===== src/rtl/tx_source_scheduler_pkg.sv =====
// ---------------------------------------------------------------------------
// tx_source_scheduler_pkg
// Shared definitions for the TX source scheduler and the UDP packet composer:
//   - kv_select_e   : record type carried alongside every {key,val} record
//   - sched_state_e : scheduler FSM states
//   - pick_source() : arbitration between the three KV sources
// ---------------------------------------------------------------------------
package tx_source_scheduler_pkg;

    typedef enum logic [1:0] {
        SEL_NONE   = 2'd0,
        SEL_PUT    = 2'd1,
        SEL_FLUSH  = 2'd2,
        SEL_TCHECK = 2'd3
    } kv_select_e;

    typedef enum logic [2:0] {
        ST_IDLE    = 3'd0,
        ST_READ    = 3'd1,
        ST_CAPTURE = 3'd2,
        ST_OFFER   = 3'd3,
        ST_GAP     = 3'd4
    } sched_state_e;

    // TCHECK always wins. FLUSH and PUT share the remaining bandwidth:
    // when both request, the one that did not win the previous bulk
    // grant goes next, so neither bulk source can starve the other.
    function automatic kv_select_e pick_source(
        input logic       req_t,
        input logic       req_f,
        input logic       req_p,
        input kv_select_e last_bulk
    );
        if (req_t) begin
            return SEL_TCHECK;
        end else if (req_f && req_p) begin
            return (last_bulk == SEL_PUT) ? SEL_FLUSH : SEL_PUT;
        end else if (req_f) begin
            return SEL_FLUSH;
        end else if (req_p) begin
            return SEL_PUT;
        end
        return SEL_NONE;
    endfunction

endpackage


===== src/rtl/tx_source_scheduler_interpkt_gap_timer.sv =====
// ---------------------------------------------------------------------------
// tx_source_scheduler_interpkt_gap_timer
// Loadable down-counter that times the inter-packet gap.
// Ports:
//   clk, reset  : clock, synchronous active-high reset
//   load        : load count with load_value (takes priority over count_en)
//   load_value  : gap length in cycles
//   count_en    : decrement by one while the count is non-zero
//   zero        : count currently reads zero
// ---------------------------------------------------------------------------
module tx_source_scheduler_interpkt_gap_timer #(
    parameter int GAP_WIDTH = 32
) (
    input  logic                 clk,
    input  logic                 reset,
    input  logic                 load,
    input  logic [GAP_WIDTH-1:0] load_value,
    input  logic                 count_en,
    output logic                 zero
);

    logic [GAP_WIDTH-1:0] count;

    // The count never goes below zero, so a stray enable at zero is harmless.
    always_ff @(posedge clk) begin
        if (reset) begin
            count <= '0;
        end else if (load) begin
            count <= load_value;
        end else if (count_en && (count != '0)) begin
            count <= count - 1'b1;
        end
    end

    assign zero = (count == '0);

endmodule


===== src/rtl/tx_source_scheduler.sv =====
// ---------------------------------------------------------------------------
// tx_source_scheduler
// Arbitrates the single UDP packet composer between three KV source FIFOs
// (TCHECK accumulate values, DRAM FLUSH, external PUT updates). It pops one
// entry from the winner, presents it as a {key,val,select} record and,
// after the composer takes it, waits the programmed inter-packet gap.
// Ports:
//   clk, reset                      : clock, synchronous active-high reset
//   tcheck_q/_empty/_rdreq          : accum FIFO (32-bit value, 1-cycle latency)
//   flush_q/_empty/_rdreq           : DRAM FIFO ({key,val}, 1-cycle latency)
//   put_q/_empty/_rdreq             : TX update FIFO ({key,val}, 1-cycle latency)
//   start_update                    : level enable for PUT requests
//   interpkt_gap_cycles             : gap length, sampled at the handshake
//   kv_valid/kv_ready               : record handshake to the composer
//   kv_key/kv_val/kv_select         : record payload and type
//   busy                            : scheduler is not idle
//   grant_cnt_tcheck/_flush/_put    : saturating per-source grant counters
// ---------------------------------------------------------------------------
module tx_source_scheduler
    import tx_source_scheduler_pkg::*;
#(
    parameter int KEY_WIDTH  = 32,
    parameter int VAL_WIDTH  = 32,
    parameter int GAP_WIDTH  = 32,
    parameter int STAT_WIDTH = 32
) (
    input  logic                  clk,
    input  logic                  reset,
    input  logic [31:0]           tcheck_q,
    input  logic                  tcheck_empty,
    output logic                  tcheck_rdreq,
    input  logic [63:0]           flush_q,
    input  logic                  flush_empty,
    output logic                  flush_rdreq,
    input  logic [63:0]           put_q,
    input  logic                  put_empty,
    output logic                  put_rdreq,
    input  logic                  start_update,
    input  logic [GAP_WIDTH-1:0]  interpkt_gap_cycles,
    output logic                  kv_valid,
    input  logic                  kv_ready,
    output logic [KEY_WIDTH-1:0]  kv_key,
    output logic [VAL_WIDTH-1:0]  kv_val,
    output logic [1:0]            kv_select,
    output logic                  busy,
    output logic [STAT_WIDTH-1:0] grant_cnt_tcheck,
    output logic [STAT_WIDTH-1:0] grant_cnt_flush,
    output logic [STAT_WIDTH-1:0] grant_cnt_put
);

    localparam logic [STAT_WIDTH-1:0] STAT_MAX = {STAT_WIDTH{1'b1}};

    sched_state_e state;
    sched_state_e next_state;
    kv_select_e   sel_q;
    kv_select_e   last_bulk;
    kv_select_e   grant;

    logic req_t;
    logic req_f;
    logic req_p;
    logic handshake;
    logic gap_load;
    logic gap_count_en;
    logic gap_zero;

    assign req_t = !tcheck_empty;
    assign req_f = !flush_empty;
    assign req_p = !put_empty && start_update;

    assign grant     = pick_source(req_t, req_f, req_p, last_bulk);
    assign handshake = (state == ST_OFFER) && kv_ready;

    tx_source_scheduler_interpkt_gap_timer #(
        .GAP_WIDTH (GAP_WIDTH)
    ) u_gap_timer (
        .clk        (clk),
        .reset      (reset),
        .load       (gap_load),
        .load_value (interpkt_gap_cycles),
        .count_en   (gap_count_en),
        .zero       (gap_zero)
    );

    // Next-state and output decode. Requests are only looked at in IDLE,
    // so anything arriving mid-record waits for the next arbitration.
    always_comb begin
        next_state   = state;
        gap_load     = 1'b0;
        gap_count_en = 1'b0;
        tcheck_rdreq = 1'b0;
        flush_rdreq  = 1'b0;
        put_rdreq    = 1'b0;
        kv_valid     = 1'b0;
        kv_select    = SEL_NONE;
        busy         = (state != ST_IDLE);

        case (state)
            ST_IDLE: begin
                if (grant != SEL_NONE) begin
                    next_state = ST_READ;
                end
            end
            ST_READ: begin
                tcheck_rdreq = (sel_q == SEL_TCHECK);
                flush_rdreq  = (sel_q == SEL_FLUSH);
                put_rdreq    = (sel_q == SEL_PUT);
                kv_select    = sel_q;
                next_state   = ST_CAPTURE;
            end
            ST_CAPTURE: begin
                kv_select  = sel_q;
                next_state = ST_OFFER;
            end
            ST_OFFER: begin
                kv_valid  = 1'b1;
                kv_select = sel_q;
                if (kv_ready) begin
                    gap_load   = 1'b1;
                    next_state = ST_GAP;
                end
            end
            ST_GAP: begin
                // The counter reads N on the first GAP cycle, so the state
                // lasts N+1 cycles in total.
                if (gap_zero) begin
                    next_state = ST_IDLE;
                end else begin
                    gap_count_en = 1'b1;
                end
            end
            default: begin
                next_state = ST_IDLE;
            end
        endcase
    end

    // State register plus grant bookkeeping. last_bulk starts at PUT so the
    // first FLUSH/PUT tie after reset goes to FLUSH.
    always_ff @(posedge clk) begin
        if (reset) begin
            state     <= ST_IDLE;
            sel_q     <= SEL_NONE;
            last_bulk <= SEL_PUT;
        end else begin
            state <= next_state;
            if ((state == ST_IDLE) && (grant != SEL_NONE)) begin
                sel_q <= grant;
                if (grant != SEL_TCHECK) begin
                    last_bulk <= grant;
                end
            end
        end
    end

    // Record capture one cycle after the pop, when the FIFO's q is valid.
    // The record is then held untouched through OFFER. An empty FIFO at pop
    // time is a source fault; whatever q shows is forwarded regardless.
    always_ff @(posedge clk) begin
        if (reset) begin
            kv_key <= '0;
            kv_val <= '0;
        end else if (state == ST_CAPTURE) begin
            case (sel_q)
                SEL_TCHECK: begin
                    kv_key <= '0;
                    kv_val <= tcheck_q;
                end
                SEL_FLUSH: begin
                    kv_key <= flush_q[63:32];
                    kv_val <= flush_q[31:0];
                end
                SEL_PUT: begin
                    kv_key <= put_q[63:32];
                    kv_val <= put_q[31:0];
                end
                default: begin
                    kv_key <= kv_key;
                    kv_val <= kv_val;
                end
            endcase
        end
    end

    // Per-source grant statistics, counted at the composer handshake and
    // pinned at all-ones rather than wrapping.
    always_ff @(posedge clk) begin
        if (reset) begin
            grant_cnt_tcheck <= '0;
            grant_cnt_flush  <= '0;
            grant_cnt_put    <= '0;
        end else if (handshake) begin
            if ((sel_q == SEL_TCHECK) && (grant_cnt_tcheck != STAT_MAX)) begin
                grant_cnt_tcheck <= grant_cnt_tcheck + 1'b1;
            end
            if ((sel_q == SEL_FLUSH) && (grant_cnt_flush != STAT_MAX)) begin
                grant_cnt_flush <= grant_cnt_flush + 1'b1;
            end
            if ((sel_q == SEL_PUT) && (grant_cnt_put != STAT_MAX)) begin
                grant_cnt_put <= grant_cnt_put + 1'b1;
            end
        end
    end

endmodule


===== config.mk =====
export PLATFORM = ihp-sg13g2
export DESIGN_NAME = tx_source_scheduler
export DESIGN_NICKNAME = d
export VERILOG_FILES = /design/src/rtl/tx_source_scheduler_pkg.sv /design/src/rtl/tx_source_scheduler_interpkt_gap_timer.sv /design/src/rtl/tx_source_scheduler.sv
export SDC_FILE = /design/constraint.sdc
export NUM_CORES = 1
export LEC_CHECK = 0
export BUFFER_PORTS_ARGS = -buffer_cell sg13g2_buf_2
export CAP_MARGIN = 15
export CORE_MARGIN = 20
export CORE_UTILIZATION = 45
export DETAILED_ROUTE_END_ITERATION = 8
export PLACE_DENSITY = 0.71
export SLEW_MARGIN = 20
export SYNTH_ARGS = -nofsm -noshare
export SYNTH_HDL_FRONTEND = slang
export SYNTH_SLANG_ARGS = --single-unit

===== constraint.sdc =====
create_clock -name clk -period 2.09 [get_ports clk]
set_clock_uncertainty 0.2 [all_clocks]
set_input_delay 0.1045 -clock clk [delete_from_list [all_inputs] [get_ports clk]]
set_output_delay 0.1045 -clock clk [all_outputs]
set_load 0.005 [all_outputs]

===== ihp-sg13g2_excerpts/config.mk =====
# Some lines of ihp-sg13g2/config.mk
# The design's config.mk overrides what is set with ?=.
export DONT_USE_CELLS += \
sg13g2_lgcp_1 \
sg13g2_sighold \
sg13g2_slgcp_1 \
sg13g2_dfrbp_2
export IO_PLACER_V ?= Metal2
export IO_PLACER_H ?= Metal3
export CORE_MARGIN ?= 17.5
export PLACE_DENSITY ?= 0.65
export MIN_ROUTING_LAYER    ?= Metal2
export MAX_ROUTING_LAYER    ?= Metal5

===== ihp-sg13g2_excerpts/tech.lef =====
# Some lines of ihp-sg13g2/lef/sg13g2_tech.lef
LAYER Metal2
  TYPE ROUTING ;
  DIRECTION VERTICAL ;
  PITCH 0.48 ;
  WIDTH 0.20 ;
END Metal2
LAYER Metal3
  TYPE ROUTING ;
  DIRECTION HORIZONTAL ;
  PITCH 0.42 ;
  WIDTH 0.20 ;
END Metal3
LAYER Metal4
  TYPE ROUTING ;
  DIRECTION VERTICAL ;
  PITCH 0.48 ;
  WIDTH 0.20 ;
END Metal4
LAYER Metal5
  TYPE ROUTING ;
  DIRECTION HORIZONTAL ;
  PITCH 0.42 ;
  WIDTH 0.20 ;
END Metal5
# Some lines of ihp-sg13g2/lef/sg13g2_stdcell.lef
SITE CoreSite
  CLASS CORE ;
  SIZE 0.48 BY 3.78 ;
END CoreSite

===== ihp-sg13g2_excerpts/setRC.tcl =====
# Some lines of ihp-sg13g2/setRC.tcl
# kohm/um and pF/um, for estimates until the routed wires are extracted.
set_layer_rc -layer Metal2 -resistance 2.53519E-03 -capacitance 1.69121E-04
set_layer_rc -layer Metal3 -resistance 1.54329E-03 -capacitance 1.82832E-04
set_layer_rc -layer Metal4 -resistance 6.31424E-04 -capacitance 1.66454E-04
set_layer_rc -layer Metal5 -resistance 6.84051E-04 -capacitance 8.57431E-05
set_wire_rc -signal -resistance 2.07259E-03 -capacitance 1.73072E-04
set_wire_rc -clock -resistance 2.48603E-03 -capacitance 1.44812E-04

===== ihp-sg13g2_excerpts/cells.lib =====
/* Parts of the Liberty data used for synthesis and timing (excerpt, values as in the source).
   Cells: for some kinds of gate, the type with the most instances after synthesis (run 1). It also
   covers part of the worst setup path after layout (run 1). Delay tables are given for some arcs of
   that path. Other cells, attributes and tables are omitted. */
/* ihp-sg13g2/lib/sg13g2_stdcell_typ_1p20V_25C.lib */
library (sg13g2_stdcell_typ_1p20V_25C) {
  delay_model : table_lookup;
  capacitive_load_unit (1,pf);
  leakage_power_unit : "1pW";
  time_unit : "1ns";
  voltage_unit : "1V";
  nom_temperature : 25;
  nom_voltage : 1.2;
  operating_conditions (sg13g2_stdcell_typ_1p20V_25C) {
    process : 1;
    temperature : 25;
    voltage : 1.2;
  }
  lu_table_template (TIMING_DELAY_7x7ds1) {
    variable_1 : input_net_transition;
    variable_2 : total_output_net_capacitance;
  }
  cell (sg13g2_a21oi_1) {
    area : 9.072;
    cell_leakage_power : 114.477;
    pin (Y) {
      direction : "output";
      function : "!((A1*A2)+B1)";
      timing () {
        related_pin : "A2";
        timing_sense : negative_unate;
        timing_type : combinational;
        cell_rise (TIMING_DELAY_7x7ds1) {
          index_1 ("0.0186, 0.0966, 0.174, 0.3294, 0.6408, 1.263, 2.5074");
          index_2 ("0.001, 0.0234, 0.039, 0.0648, 0.108, 0.18, 0.3");
          values ( \
            "0.0549455, 0.186451, 0.276798, 0.42621, 0.675843, 1.09195, 1.7847", \
            "0.0831245, 0.219637, 0.310125, 0.459486, 0.709508, 1.12567, 1.81979", \
            "0.100136, 0.247476, 0.338835, 0.488364, 0.738427, 1.15533, 1.84734", \
            "0.12236, 0.296557, 0.393826, 0.546295, 0.796906, 1.21322, 1.90683", \
            "0.149599, 0.375366, 0.487611, 0.654506, 0.914106, 1.33362, 2.02739", \
            "0.180584, 0.486707, 0.627909, 0.826543, 1.11728, 1.56075, 2.26428", \
            "0.221985, 0.635455, 0.826465, 1.08257, 1.43728, 1.94731, 2.70578" \
          );
        }
      }
    }
    pin (A1) {
      direction : "input";
      capacitance : 0.00301392;
    }
    pin (A2) {
      direction : "input";
      capacitance : 0.00304949;
    }
    pin (B1) {
      direction : "input";
      capacitance : 0.00287829;
    }
  }
  cell (sg13g2_dfrbpq_1) {
    area : 48.9888;
    cell_leakage_power : 510.516;
    pin (Q) {
      direction : "output";
      function : "IQ";
      timing () {
        related_pin : "CLK";
        timing_sense : non_unate;
        timing_type : rising_edge;
        cell_fall (TIMING_DELAY_7x7ds1) {
          index_1 ("0.0186, 0.0966, 0.174, 0.3294, 0.6408, 1.263, 2.5074");
          index_2 ("0.001, 0.0234, 0.039, 0.0648, 0.108, 0.18, 0.3");
          values ( \
            "0.154285, 0.209118, 0.243731, 0.300859, 0.396453, 0.555453, 0.820278", \
            "0.191894, 0.246853, 0.281603, 0.338701, 0.434144, 0.593605, 0.857955", \
            "0.217177, 0.272107, 0.306819, 0.363899, 0.459339, 0.618299, 0.883161", \
            "0.253708, 0.308658, 0.343414, 0.400468, 0.495945, 0.654813, 0.919667", \
            "0.304544, 0.359502, 0.394272, 0.451322, 0.546755, 0.705678, 0.97054", \
            "0.373717, 0.428682, 0.463415, 0.520528, 0.615938, 0.774976, 1.03977", \
            "0.460282, 0.51517, 0.549932, 0.607023, 0.702482, 0.861511, 1.12629" \
          );
        }
      }
    }
    pin (CLK) {
      direction : "input";
      capacitance : 0.00276968;
    }
    pin (D) {
      direction : "input";
      capacitance : 0.00141962;
    }
    pin (RESET_B) {
      direction : "input";
      capacitance : 0.00508666;
    }
    ff (IQ,IQN) {
      clear : "RESET_B'";
      clocked_on : "CLK";
      next_state : "D";
    }
  }
  cell (sg13g2_nand2_1) {
    area : 7.2576;
    cell_leakage_power : 81.2456;
    pin (Y) {
      direction : "output";
      function : "!(A*B)";
    }
    pin (A) {
      direction : "input";
      capacitance : 0.00288593;
    }
    pin (B) {
      direction : "input";
      capacitance : 0.00297812;
    }
  }
  cell (sg13g2_nor2_1) {
    area : 7.2576;
    cell_leakage_power : 82.9235;
    pin (Y) {
      direction : "output";
      function : "!(A+B)";
    }
    pin (A) {
      direction : "input";
      capacitance : 0.00304068;
    }
    pin (B) {
      direction : "input";
      capacitance : 0.00291906;
    }
  }
}

Cells and area after synthesis (run 1), for the excerpt's cell types
{"lib_cell": "dfrbpq_1", "count": 199, "total_area_um2": 9748.8}
{"lib_cell": "nor2_1", "count": 191, "total_area_um2": 1386.2}
{"lib_cell": "a21oi_1", "count": 114, "total_area_um2": 1034.2}
{"lib_cell": "nand2_1", "count": 111, "total_area_um2": 805.6}
{"lib_cell": "types not in the excerpt (31)", "count": 701, "total_area_um2": 7669.4}
{"lib_cell": "all cells", "count": 1316, "total_area_um2": 20644.2}

Cell delays on the worst setup path of the routed design (run 1)
With extracted wires. A load is pins plus wire; the timer also models wire resistance, so a delay can differ from the table's value at that load.
{"block": "layout_launch", "path_type": "register to register", "launch_clk_at_ns": 0.3704}
{"lib_cell": "dfrbpq_1", "arc": "CLK to Q", "edges": "rise to fall", "input_wire_delay_ns": 0.0000, "in_slew_ns": 0.0292, "fanout": 4, "output_load_pF": 0.0214, "cell_delay_ns": 0.2094}
{"lib_cell": "nor4_2", "arc": "A to Y", "edges": "fall to rise", "input_wire_delay_ns": 0.0001, "in_slew_ns": 0.0733, "fanout": 5, "output_load_pF": 0.0274, "cell_delay_ns": 0.2876}
{"lib_cell": "nand4_1", "arc": "A to Y", "edges": "rise to fall", "input_wire_delay_ns": 0.0007, "in_slew_ns": 0.2787, "fanout": 1, "output_load_pF": 0.0045, "cell_delay_ns": 0.1541}
{"lib_cell": "buf_2", "arc": "A to X", "edges": "fall to fall", "input_wire_delay_ns": 0.0000, "in_slew_ns": 0.1233, "fanout": 2, "output_load_pF": 0.0160, "cell_delay_ns": 0.1262}
{"lib_cell": "or4_1", "arc": "A to X", "edges": "fall to fall", "input_wire_delay_ns": 0.0003, "in_slew_ns": 0.0393, "fanout": 7, "output_load_pF": 0.0301, "cell_delay_ns": 0.2976}
{"lib_cell": "nor3_1", "arc": "B to Y", "edges": "fall to rise", "input_wire_delay_ns": 0.0006, "in_slew_ns": 0.1248, "fanout": 1, "output_load_pF": 0.0050, "cell_delay_ns": 0.1388}
{"lib_cell": "nor2_1", "arc": "B to Y", "edges": "rise to fall", "input_wire_delay_ns": 0.0000, "in_slew_ns": 0.1078, "fanout": 1, "output_load_pF": 0.0048, "cell_delay_ns": 0.0582}
{"lib_cell": "a21oi_1", "arc": "A2 to Y", "edges": "fall to rise", "input_wire_delay_ns": 0.0000, "in_slew_ns": 0.0823, "fanout": 1, "output_load_pF": 0.0024, "cell_delay_ns": 0.0864}
{"lib_cell": "dlygate4sd3_1", "arc": "A to X", "edges": "rise to rise", "input_wire_delay_ns": 0.0000, "in_slew_ns": 0.0565, "fanout": 1, "output_load_pF": 0.0018, "cell_delay_ns": 0.3676}
{"block": "layout_path_end", "arrival_time_ns": 2.0981, "required_time_ns": 2.1473, "path_slack_ns": 0.0492}

==> flow_summary.toml, run 1 <==
[status]
status = "finished with violations"
violations = "max-fanout violations"

[yosys]
postSynthAreaPerCell_um2 = 15.7
syn_inst = 1316
ys_seq_area_share_pct = 47.2
synth_area_mm2 = 0.0206
synth.yosys.warnings = 1
ys_ff_latch = 199
synth_cell_types = 35

[setup_path]
rr_worst_depth = 8
reg2reg_to = "u_gap_timer.count[29]"
r2r_slack_ns = 0.05
cp.arrival_ns = 2.10
crit_type = "reg -> reg"
critPathLaunchType = "flip-flop"
cp.required_ns = 2.15
worst_r2r_startpoint = "u_gap_timer.count[0]"
cp-end-kind = "flip-flop"
crit_fanout = 7

[die]
io_pins = 366
dieArea_mm2 = 0.0646
rows = 55
die-height_um = 254
fp.dieW_um = 254
coreArea_mm2 = 0.0444
start_util_pct = 46.5
tapCellCount = 0

[clocking]
root_buffer = "buf_8"
clockBufferDepth = 3
htree_levels = 5
cts_tree = "built"
clkSinkCount = 199
insertion_delay_ns = 0.37
cts_buffers = 49
path_clk_slew_ns = 0.03

[pwr]
power_w = 0.0103
max-vdd-ir-drop_mv = 11.9
internal-power_w = 0.00835
p_leak_nw = 1100
power_frac_comb_pct = 14.2
switching_share_pct = 19.0
power.density_mw_per_mm2 = 335
p_seq_share_pct = 52.1
switchingPower_w = 0.00196
clockPowerShare_pct = 33.6

[cells_and_area]
layout_commonest_cell = "buf_2"
drive_gt1_share_pct = 20.5
mostFrequentLayoutCells = "373 x buf_2, 224 x dlygate4sd3_1, 199 x dfrbpq_1, 199 x tiehi, 189 x nor2_1"
area_delta_synth_final_pct = 49.1
fin_area_mm2 = 0.0308
final_core_util_pct = 69.3
finalNetCount = 2381
diodes = 0

[routing]
vias = 12700
wl_metal2_mm = 30.9
dr.pass1.iters = 4
ant_nets = 0
drt_wl_total_mm = 62.5
topRoutingLayerUsed = "Metal5"
detail_route.wl_per_cell_um = 28.6
drc_errors = 0
viasPerCell = 5.82
dr_wl_metal3_mm = 26.9
first_iter_violations = 1006
wl_metal4_mm = 4.54

[global_routing]
grt_pass1_vias = 12700
grt_pass1_wl_mm = 93.8
antenna_found_initial = 0
grt_usage_pct = 12.4
grt_max_degree = 17
gr-total-overflow = 0

[timing]
maxSlewHeadroom_pct = 81.8
finalHoldViolCount = 0
max_freq_ghz = 0.490
setup_ws_ns = 0.0492
setup_viol = 0
tightest_slew_ns = 0.458
slew_viol_final = 0
drv_fanout = 1
min_period_ns = 2.04
finalCritPeriodShare_pct = 97.6

[place]
place_hpwl_mm = 42.5
place_area_mm2 = 0.0255
io_buffers = 365
gp_congestion = 0.613
dp_slack_ns = 0.231

[worst_hold_path]
hold_path_depth = 2
hold_path_end = "kv_val[23]"
hp-class = "reg -> reg"
hold_path.startpoint = "kv_val[23]"

[flow_run]
drv_cap = 0
## layout make-up
class / instances / area, µm²
Clock buffer: 49 / 1500
Sequential cell: 199 / 9750
Multi-Input combinational cell: 973 / 9830
Inverter: 42 / 229
Fill cell: 2019 / 13600
Clock inverter: 7 / 38.1
Timing Repair Buffer: 718 / 7990
Tie cell: 199 / 1440
## power by group through the flow
stage | combinational, W | clock, W | sequential, W
detailed placement | 0.00101 | 0 | 0.00542
floorplan | 0.000625 | 0 | 0.00540
global route | 0.00158 | 0.00369 | 0.00538
finish | 0.00147 | 0.00347 | 0.00538
global placement | 0.000991 | 0 | 0.00541
CTS | 0.00135 | 0.00352 | 0.00537
## registers in the layout, summed over array words and instances (netlist names)
signal and flops:
grant_cnt_flush 32, grant_cnt_put 32, grant_cnt_tcheck 32, kv_key 32
kv_val 32, u_gap_timer.count 32, state 3, last_bulk 2
sel_q 2
## cell usage after synthesis
| cell type | count | area [µm²] |
|---|---|---|
| dfrbpq_1 | 199 | 9750 |
| nor2_1 | 191 | 1390 |
| a21oi_1 | 114 | 1030 |
| nand2_1 | 111 | 806 |
| nor3_1 | 85 | 771 |
| buf_1 | 82 | 595 |
| o21ai_1 | 68 | 617 |
| xnor2_1 | 56 | 813 |
| xor2_1 | 44 | 639 |
| inv_1 | 42 | 229 |
| nand4_1 | 41 | 446 |
| a221oi_1 | 37 | 537 |
| nand3_1 | 37 | 336 |
| mux2_1 | 36 | 653 |
| nand2b_1 | 36 | 327 |
| nor4_1 | 23 | 250 |
| and2_1 | 18 | 163 |
| and4_1 | 18 | 261 |
| and3_1 | 14 | 178 |
| nor2b_1 | 11 | 99.8 |
| buf_2 | 9 | 81.6 |
| nor4_2 | 7 | 152 |
| buf_4 | 6 | 87.1 |
| nor3_2 | 6 | 98.0 |
| or2_1 | 6 | 54.4 |
| buf_8 | 4 | 94.3 |
| nand3b_1 | 3 | 38.1 |
| or4_1 | 3 | 43.5 |
| a21o_1 | 2 | 25.4 |
| or3_1 | 2 | 25.4 |
| a22oi_1 | 1 | 10.8 |
| nand2_2 | 1 | 10.9 |
| nand2b_2 | 1 | 14.5 |
| nor2_2 | 1 | 10.9 |
| tiehi | 1 | 7.26 |
## worst max-delay path: stages (launching register included)
cell           delay (ns)
dfrbpq_1             0.21
nor4_2               0.29
nand4_1              0.15
buf_2                0.13
or4_1                0.30
nor3_1               0.14
nor2_1               0.06
a21oi_1              0.09
dlygate4sd3_1        0.37
## stage by stage
| step | instances | hold slack, ns | TNS [ns] |
|---|---|---|---|
| final | 2187 | 0.0959 | 0 |
| after CTS | 2184 | 0.0472 | 0 |
| after global routing | 2187 | 0.0960 | -0.0217 |
| after global placement | 1904 | 0.0872 | 0 |
| after detailed placement | 1904 | 0.0911 | 0 |
| after floorplan | 1514 | 0.0149 | 0 |
## layer usage
metal | vias up | global-route usage (%)
Metal3 | 614 | 18.9
Metal2 | 5851 | 30.5
Metal1 | 6248 | -
Metal5 | - | 0.0851
Metal4 | 16 | 1.61
## worst max path at each step
stage | start | depth (start not counted) | to | slack [ns]
2_1_floorplan | state[1] | 9 | grant_cnt_flush[20] | 0.51
3_3_place_gp | sel_q[0] | 8 | grant_cnt_put[20] | 0.26
3_5_place_dp | sel_q[0] | 9 | kv_val[11] | 0.23
4_1_cts | sel_q[0] | 9 | kv_val[29] | 0.01
5_1_grt | u_gap_timer.count[0] | 8 | u_gap_timer.count[29] | -0.02
6_report | u_gap_timer.count[0] | 8 | u_gap_timer.count[29] | 0.05
## timing repair
| action | CTS | global route |
|---|---|---|
| hold endpoints to repair | 107 | 0 |
| setup endpoints to repair | 0 | 45 |
| hold buffers | 224 | 0 |
| setup buffers | 0 | 3 |
| resized for setup | 0 | 10 |
## logic make-up after synthesis
| kind of cell | count (synthesis) | synth area share, % |
|---|---|---|
| flip-flops | 199 | 47.2 |
| AND/OR/NAND/NOR | 615 | 26.5 |
| other | 1 | 0.0352 |
| AO/OA/AOI/OAI | 222 | 10.8 |
| buffers and inverters | 143 | 5.26 |
| multiplexers | 36 | 3.16 |
| XOR/XNOR | 100 | 7.03 |
Power figures use the tool's default switching activity.
==> run 2: changes to the inputs <==
CORE_UTILIZATION = 50   (was 45)
CTS_BUF_LIST = sg13g2_buf_2   (was unset)
PLACE_DENSITY = 0.78   (was 0.71)
==> run 2 against run 1 <==
Die area decreased by 8.5%. Cell count grew 0.55%. Critical path depth up 1. Core utilization rose by 4.3 points. Power decreased by 20%. Critical endpoint is now kv_val[7]. Cell area shrank 2.9%. Register-to-register slack improved by 0.03 ns. Clock-buffer cell count did not move. Flip-flop and latch count unchanged. Sequential share of layout area up 0.94 points. The flow still finishes with violations (max-fanout violations). Critical path type unchanged. Combinational power increased by 3%. Wire length rose by 5.4%.
==> flow_summary.toml, run 2 (synthesized netlist as in run 1, its figures left out) <==
[pwr]
max-vdd-ir-drop_mv = 6.92
power.density_mw_per_mm2 = 274
p_leak_nw = 903

[place]
io_buffers = 365
dp_slack_ns = 0.256
dp.cells = 1898
gp_congestion = 0.557
place_hpwl_mm = 41.5

[cells_and_area]
drive_gt1_share_pct = 20.6
n_fill_cell = 1683
fin_cells = 2199
mostFrequentLayoutCells = "430 x buf_2, 238 x dlygate4sd3_1, 199 x dfrbpq_1, 199 x tiehi, 189 x nor2_1"
area_delta_synth_final_pct = 44.8
multi_input_area_mm2 = 0.00983
seqCellArea_mm2 = 0.00975
diodes = 0
finalNetCount = 2393
layout_commonest_cell = "buf_2"

[clocking]
clkSinkCount = 199
cts_buffers = 49
root_buffer = "buf_2"
insertion_delay_ns = 0.46
htree_levels = 5
clockBufferDepth = 3
path_clk_slew_ns = 0.09
cts_tree = "built"

[routing]
dr.pass1.iters = 5
ant_nets = 0
vias = 13300
drt_wl_total_mm = 65.9
viasPerCell = 6.06
drc_errors = 0
wl_metal4_mm = 7.40
dr_wl_metal3_mm = 27.0
wl_metal2_mm = 31.3
detail_route.wl_per_cell_um = 30.0
first_iter_violations = 1255

[die]
rows = 53
dieArea_mm2 = 0.0591
fp.dieW_um = 243
io_pins = 366
coreArea_mm2 = 0.0406
start_util_pct = 50.9
tapCellCount = 0
die-height_um = 243

[status]
violations = "max-fanout violations"
status = "finished with violations"

[global_routing]
grt_usage_pct = 14.1
grt_max_degree = 17
gr-total-overflow = 0
antenna_found_initial = 1
grt_pass1_wl_mm = 95.3
grt_pass1_vias = 12700

[setup_path]
crit_type = "reg -> reg"
critical-path-max-stage-delay_ns = 0.41
cp-end-kind = "flip-flop"
path_cells = "buf_4 > buf_2 > buf_2 > mux2_1 > dlygate4sd3_1 > nor2_1 > a21oi_1 > nand2_1 > a21oi_1"
crit_fanout = 8
cp.required_ns = 2.21
critPathLaunchType = "flip-flop"
worst_path_max_delay_cell = "dlygate4sd3_1"
cp.arrival_ns = 2.13

[timing]
min_period_ns = 2.01
finalHoldViolCount = 0
setup_viol = 0
drv_fanout = 1
tightest_slew_ns = 0.395
maxSlewHeadroom_pct = 84.3
rsz0062_at_grt = "true"
setup_ws_ns = 0.0791
max_freq_ghz = 0.497
slew_viol_final = 0
finalCritPeriodShare_pct = 96.2

[worst_hold_path]
hp-class = "in -> reg"

[flow_run]
drv_cap = 0
-- run 2: cell types whose count changed in the layout (fill, tap and decap cells not counted), moves of 7 or more --
| cell | delta |
|---|---|
| buf_1 | -7 |
| buf_16 | -16 |
| buf_2 | +57 |
| buf_8 | -37 |
| dlygate4sd3_1 | +14 |
-- run 2: layout make-up --
cell class                 count  area share (%)
multi-input combinational    973            32.9
sequential                   199            32.6
timing repair buffer         730            27.3
tie                          199            4.83
clock buffer                  49            1.49
inverter                      42           0.765
clock inverter                 7           0.127
-- run 2: repair_timing --
| item | CTS | global route |
|---|---|---|
| resized for setup | 0 | 18 |
| endpoints found under the setup margin | 0 | 37 |
| endpoints found under the hold margin | 125 | 4 |
| setup buffers | 0 | 7 |
| hold buffers | 234 | 4 |
-- run 2: worst max-delay path, delay by kind of cell (launching register included) --
kind	cells	cell delay [ns]
AOI/OAI and AO/OA	2	0.15
muxes	1	0.19
DFF	1	0.26
and+or+nand+nor	2	0.18
buffers and inverters	4	0.90
-- run 2: final timing paths --
| check | startpoint | end | slack [ns] | cells after the start |
|---|---|---|---|---|
| max | sel_q[0] | kv_val[7] | 0.08 | 9 |
| min | interpkt_gap_cycles[2] | u_gap_timer.count[2] | 0.06 | 4 |
| max reg2reg | sel_q[0] | kv_val[7] | 0.08 | 9 |
| min reg2reg | kv_val[28] | kv_val[28] | 0.12 | 2 |
-- run 2: metrics by stage --
step	instance area (µm²)	power (W)	setup TNS, ns	util, %	hold WS [ns]
5_1_grt	29900	0.00845	-0.0299	73.7	0.00143
4_1_cts	29700	0.00802	0	73.3	0.000769
3_5_place_dp	25400	0.00641	0	62.6	0.0918
6_report	29900	0.00820	0	73.7	0.0578
3_3_place_gp	25400	0.00638	0	62.6	0.0868
2_1_floorplan	22100	0.00603	0	-	0.0149
-- run 2: routing by layer --
metal | vias to the layer above | track usage (%) | part of all wire [%]
Metal1 | 6256 | - | -
Metal5 | - | 0.0412 | 0.32
Metal4 | 22 | 3.23 | 11
Metal3 | 926 | 19.9 | 41
Metal2 | 6119 | 35.0 | 48
-- run 2: power by group --
part           switching, W  internal [W]  total (W)
combinational      0.000761      0.000758    0.00152
clock              0.000898      0.000478    0.00138
sequential        0.0000598       0.00525    0.00531
==> run 3: changes to the inputs <==
CTS_CLUSTER_SIZE = 6   (was unset)
PLACE_DENSITY = 0.8   (was 0.78)
==> run 3 against run 2 <==
The flow finishes with violations (max-fanout violations, negative setup slack). Global-route usage grew 0.65 points. Power increased by 1.4%. Core utilization up 0.43 points. Combinational power increased by 6%. Die area is the same. Non-clock buffer count rose by 11. First-iteration DRC count up 17%. Maximum frequency decreased by 4.1%. Cell area grew 0.59%. Flip-flop and latch count unchanged. Largest cell class unchanged.
==> flow_summary.toml, run 3 (synthesized netlist as in run 1, its figures left out) <==
[status]
status = "finished with violations"
violations = "max-fanout violations, negative setup slack"

[cells_and_area]
drive_gt1_share_pct = 21.2
layout_commonest_cell = "buf_2"
area_delta_synth_final_pct = 45.7
multi_input_area_mm2 = 0.00984
finalNetCount = 2404
n_fill_cell = 1616
diodes = 0
seqCellArea_mm2 = 0.00975
fin_cells = 2210
mostFrequentLayoutCells = "439 x buf_2, 243 x dlygate4sd3_1, 199 x tiehi"

[die]
io_pins = 366
fp.dieW_um = 243
dieArea_mm2 = 0.0591
die-height_um = 243
coreArea_mm2 = 0.0406
tapCellCount = 0
rows = 53
start_util_pct = 50.9

[worst_hold_path]
hp-class = "in -> reg"

[timing]
setup_ws_ns = -0.00701
finalHoldViolCount = 0
min_period_ns = 2.10
setup_viol = 1
tightest_slew_ns = 0.420
finalCritPeriodShare_pct = 100
max_freq_ghz = 0.477
maxSlewHeadroom_pct = 83.3
drv_fanout = 1
whs_ns = 0.0574
slew_viol_final = 0

[setup_path]
cp.arrival_ns = 2.21
cp.required_ns = 2.21
critPathLaunchType = "flip-flop"
crit_fanout = 5
worst_path_max_delay_cell = "dlygate4sd3_1"
critical-path-max-stage-delay_ns = 0.38
cp-end-kind = "flip-flop"
crit_type = "reg -> reg"
path_cells = "nor4_2 > buf_1 > nand4_1 > buf_2 > nor3_2 > and2_1 > nor3_1 > nor2_1 > dlygate4sd3_1"

[routing]
wl_metal2_mm = 32.2
dr_wl_metal3_mm = 28.4
drc_errors = 0
detail_route.wl_per_cell_um = 32.0
topRoutingLayerUsed = "Metal5"
dr.pass1.iters = 5
drt_wl_total_mm = 70.8
first_iter_violations = 1471
viasPerCell = 6.30
wl_metal4_mm = 9.97
vias = 13900
ant_nets = 0

[place]
dp.cells = 1897
gp_congestion = 0.555
io_buffers = 365
place_hpwl_mm = 42.1
dp_slack_ns = 0.213

[clocking]
cts_tree = "built"
cts_buffers = 49
clockBufferDepth = 3
htree_levels = 5
root_buffer = "buf_2"
path_clk_slew_ns = 0.09
clkSinkCount = 199
insertion_delay_ns = 0.45

[global_routing]
gr-total-overflow = 0
grt_pass1_vias = 13100
antenna_found_initial = 1
grt_usage_pct = 14.7
grt_pass1_wl_mm = 99.7
grt_max_degree = 17

[pwr]
max-vdd-ir-drop_mv = 6.23
power.density_mw_per_mm2 = 277
p_leak_nw = 909

[flow_run]
drv_cap = 0
-- run 3: where the power goes --
part / internal (W) / switching [W] / total, W
Clock: 0.000478 / 0.000924 / 0.00140
Combinational: 0.000783 / 0.000822 / 0.00161
Sequential: 0.00525 / 0.0000652 / 0.00531
Total: 0.00651 / 0.00181 / 0.00832
-- run 3: metrics by stage --
stage                     setup TNS (ns)  power, W  util [%]  area, µm²
after floorplan                        0   0.00603         -      22100
after global placement                 0   0.00638      62.7      25400
after detailed placement               0   0.00641      62.7      25400
after CTS                              0   0.00804      73.4      29800
after global routing              -0.161   0.00855      74.1      30100
final                           -0.00701   0.00832      74.1      30100
-- run 3: critical path: cells and delay by family (launching register included) --
family	cells	cell delay, ns
flops	1	0.24
buf+inv	3	0.64
simple gates	6	0.88
-- run 3: layer usage --
layer | vias up | track usage, %
Metal5 | - | 0.0177
Metal1 | 6272 | -
Metal4 | 59 | 3.60
Metal3 | 1166 | 20.7
Metal2 | 6423 | 36.7
-- run 3: worst paths after layout --
| kind | startpoint | endpoint | slack (ns) | depth (start not counted) |
|---|---|---|---|---|
| worst max register to register | u_gap_timer.count[1] | u_gap_timer.count[23] | -0.007 | 9 |
| worst min register to register | last_bulk[0] | last_bulk[0] | 0.11 | 2 |
| worst max-delay path | u_gap_timer.count[1] | u_gap_timer.count[23] | -0.007 | 9 |
| worst min-delay path | interpkt_gap_cycles[9] | u_gap_timer.count[9] | 0.06 | 4 |
-- run 3: cell type report --
cell class	instances	share of cell area, %
tie	199	4.80
clock buffer	49	1.48
sequential	199	32.4
multi-input combinational	973	32.7
inverter	42	0.760
timing repair buffer	741	27.7
clock inverter	7	0.127
-- run 3: repair_timing --
item / CTS / global route
hold buffers: 238 / 5
hold endpoints to repair: 108 / 5
setup buffers: 0 / 14
resized for setup: 0 / 29
setup endpoints to repair: 0 / 52
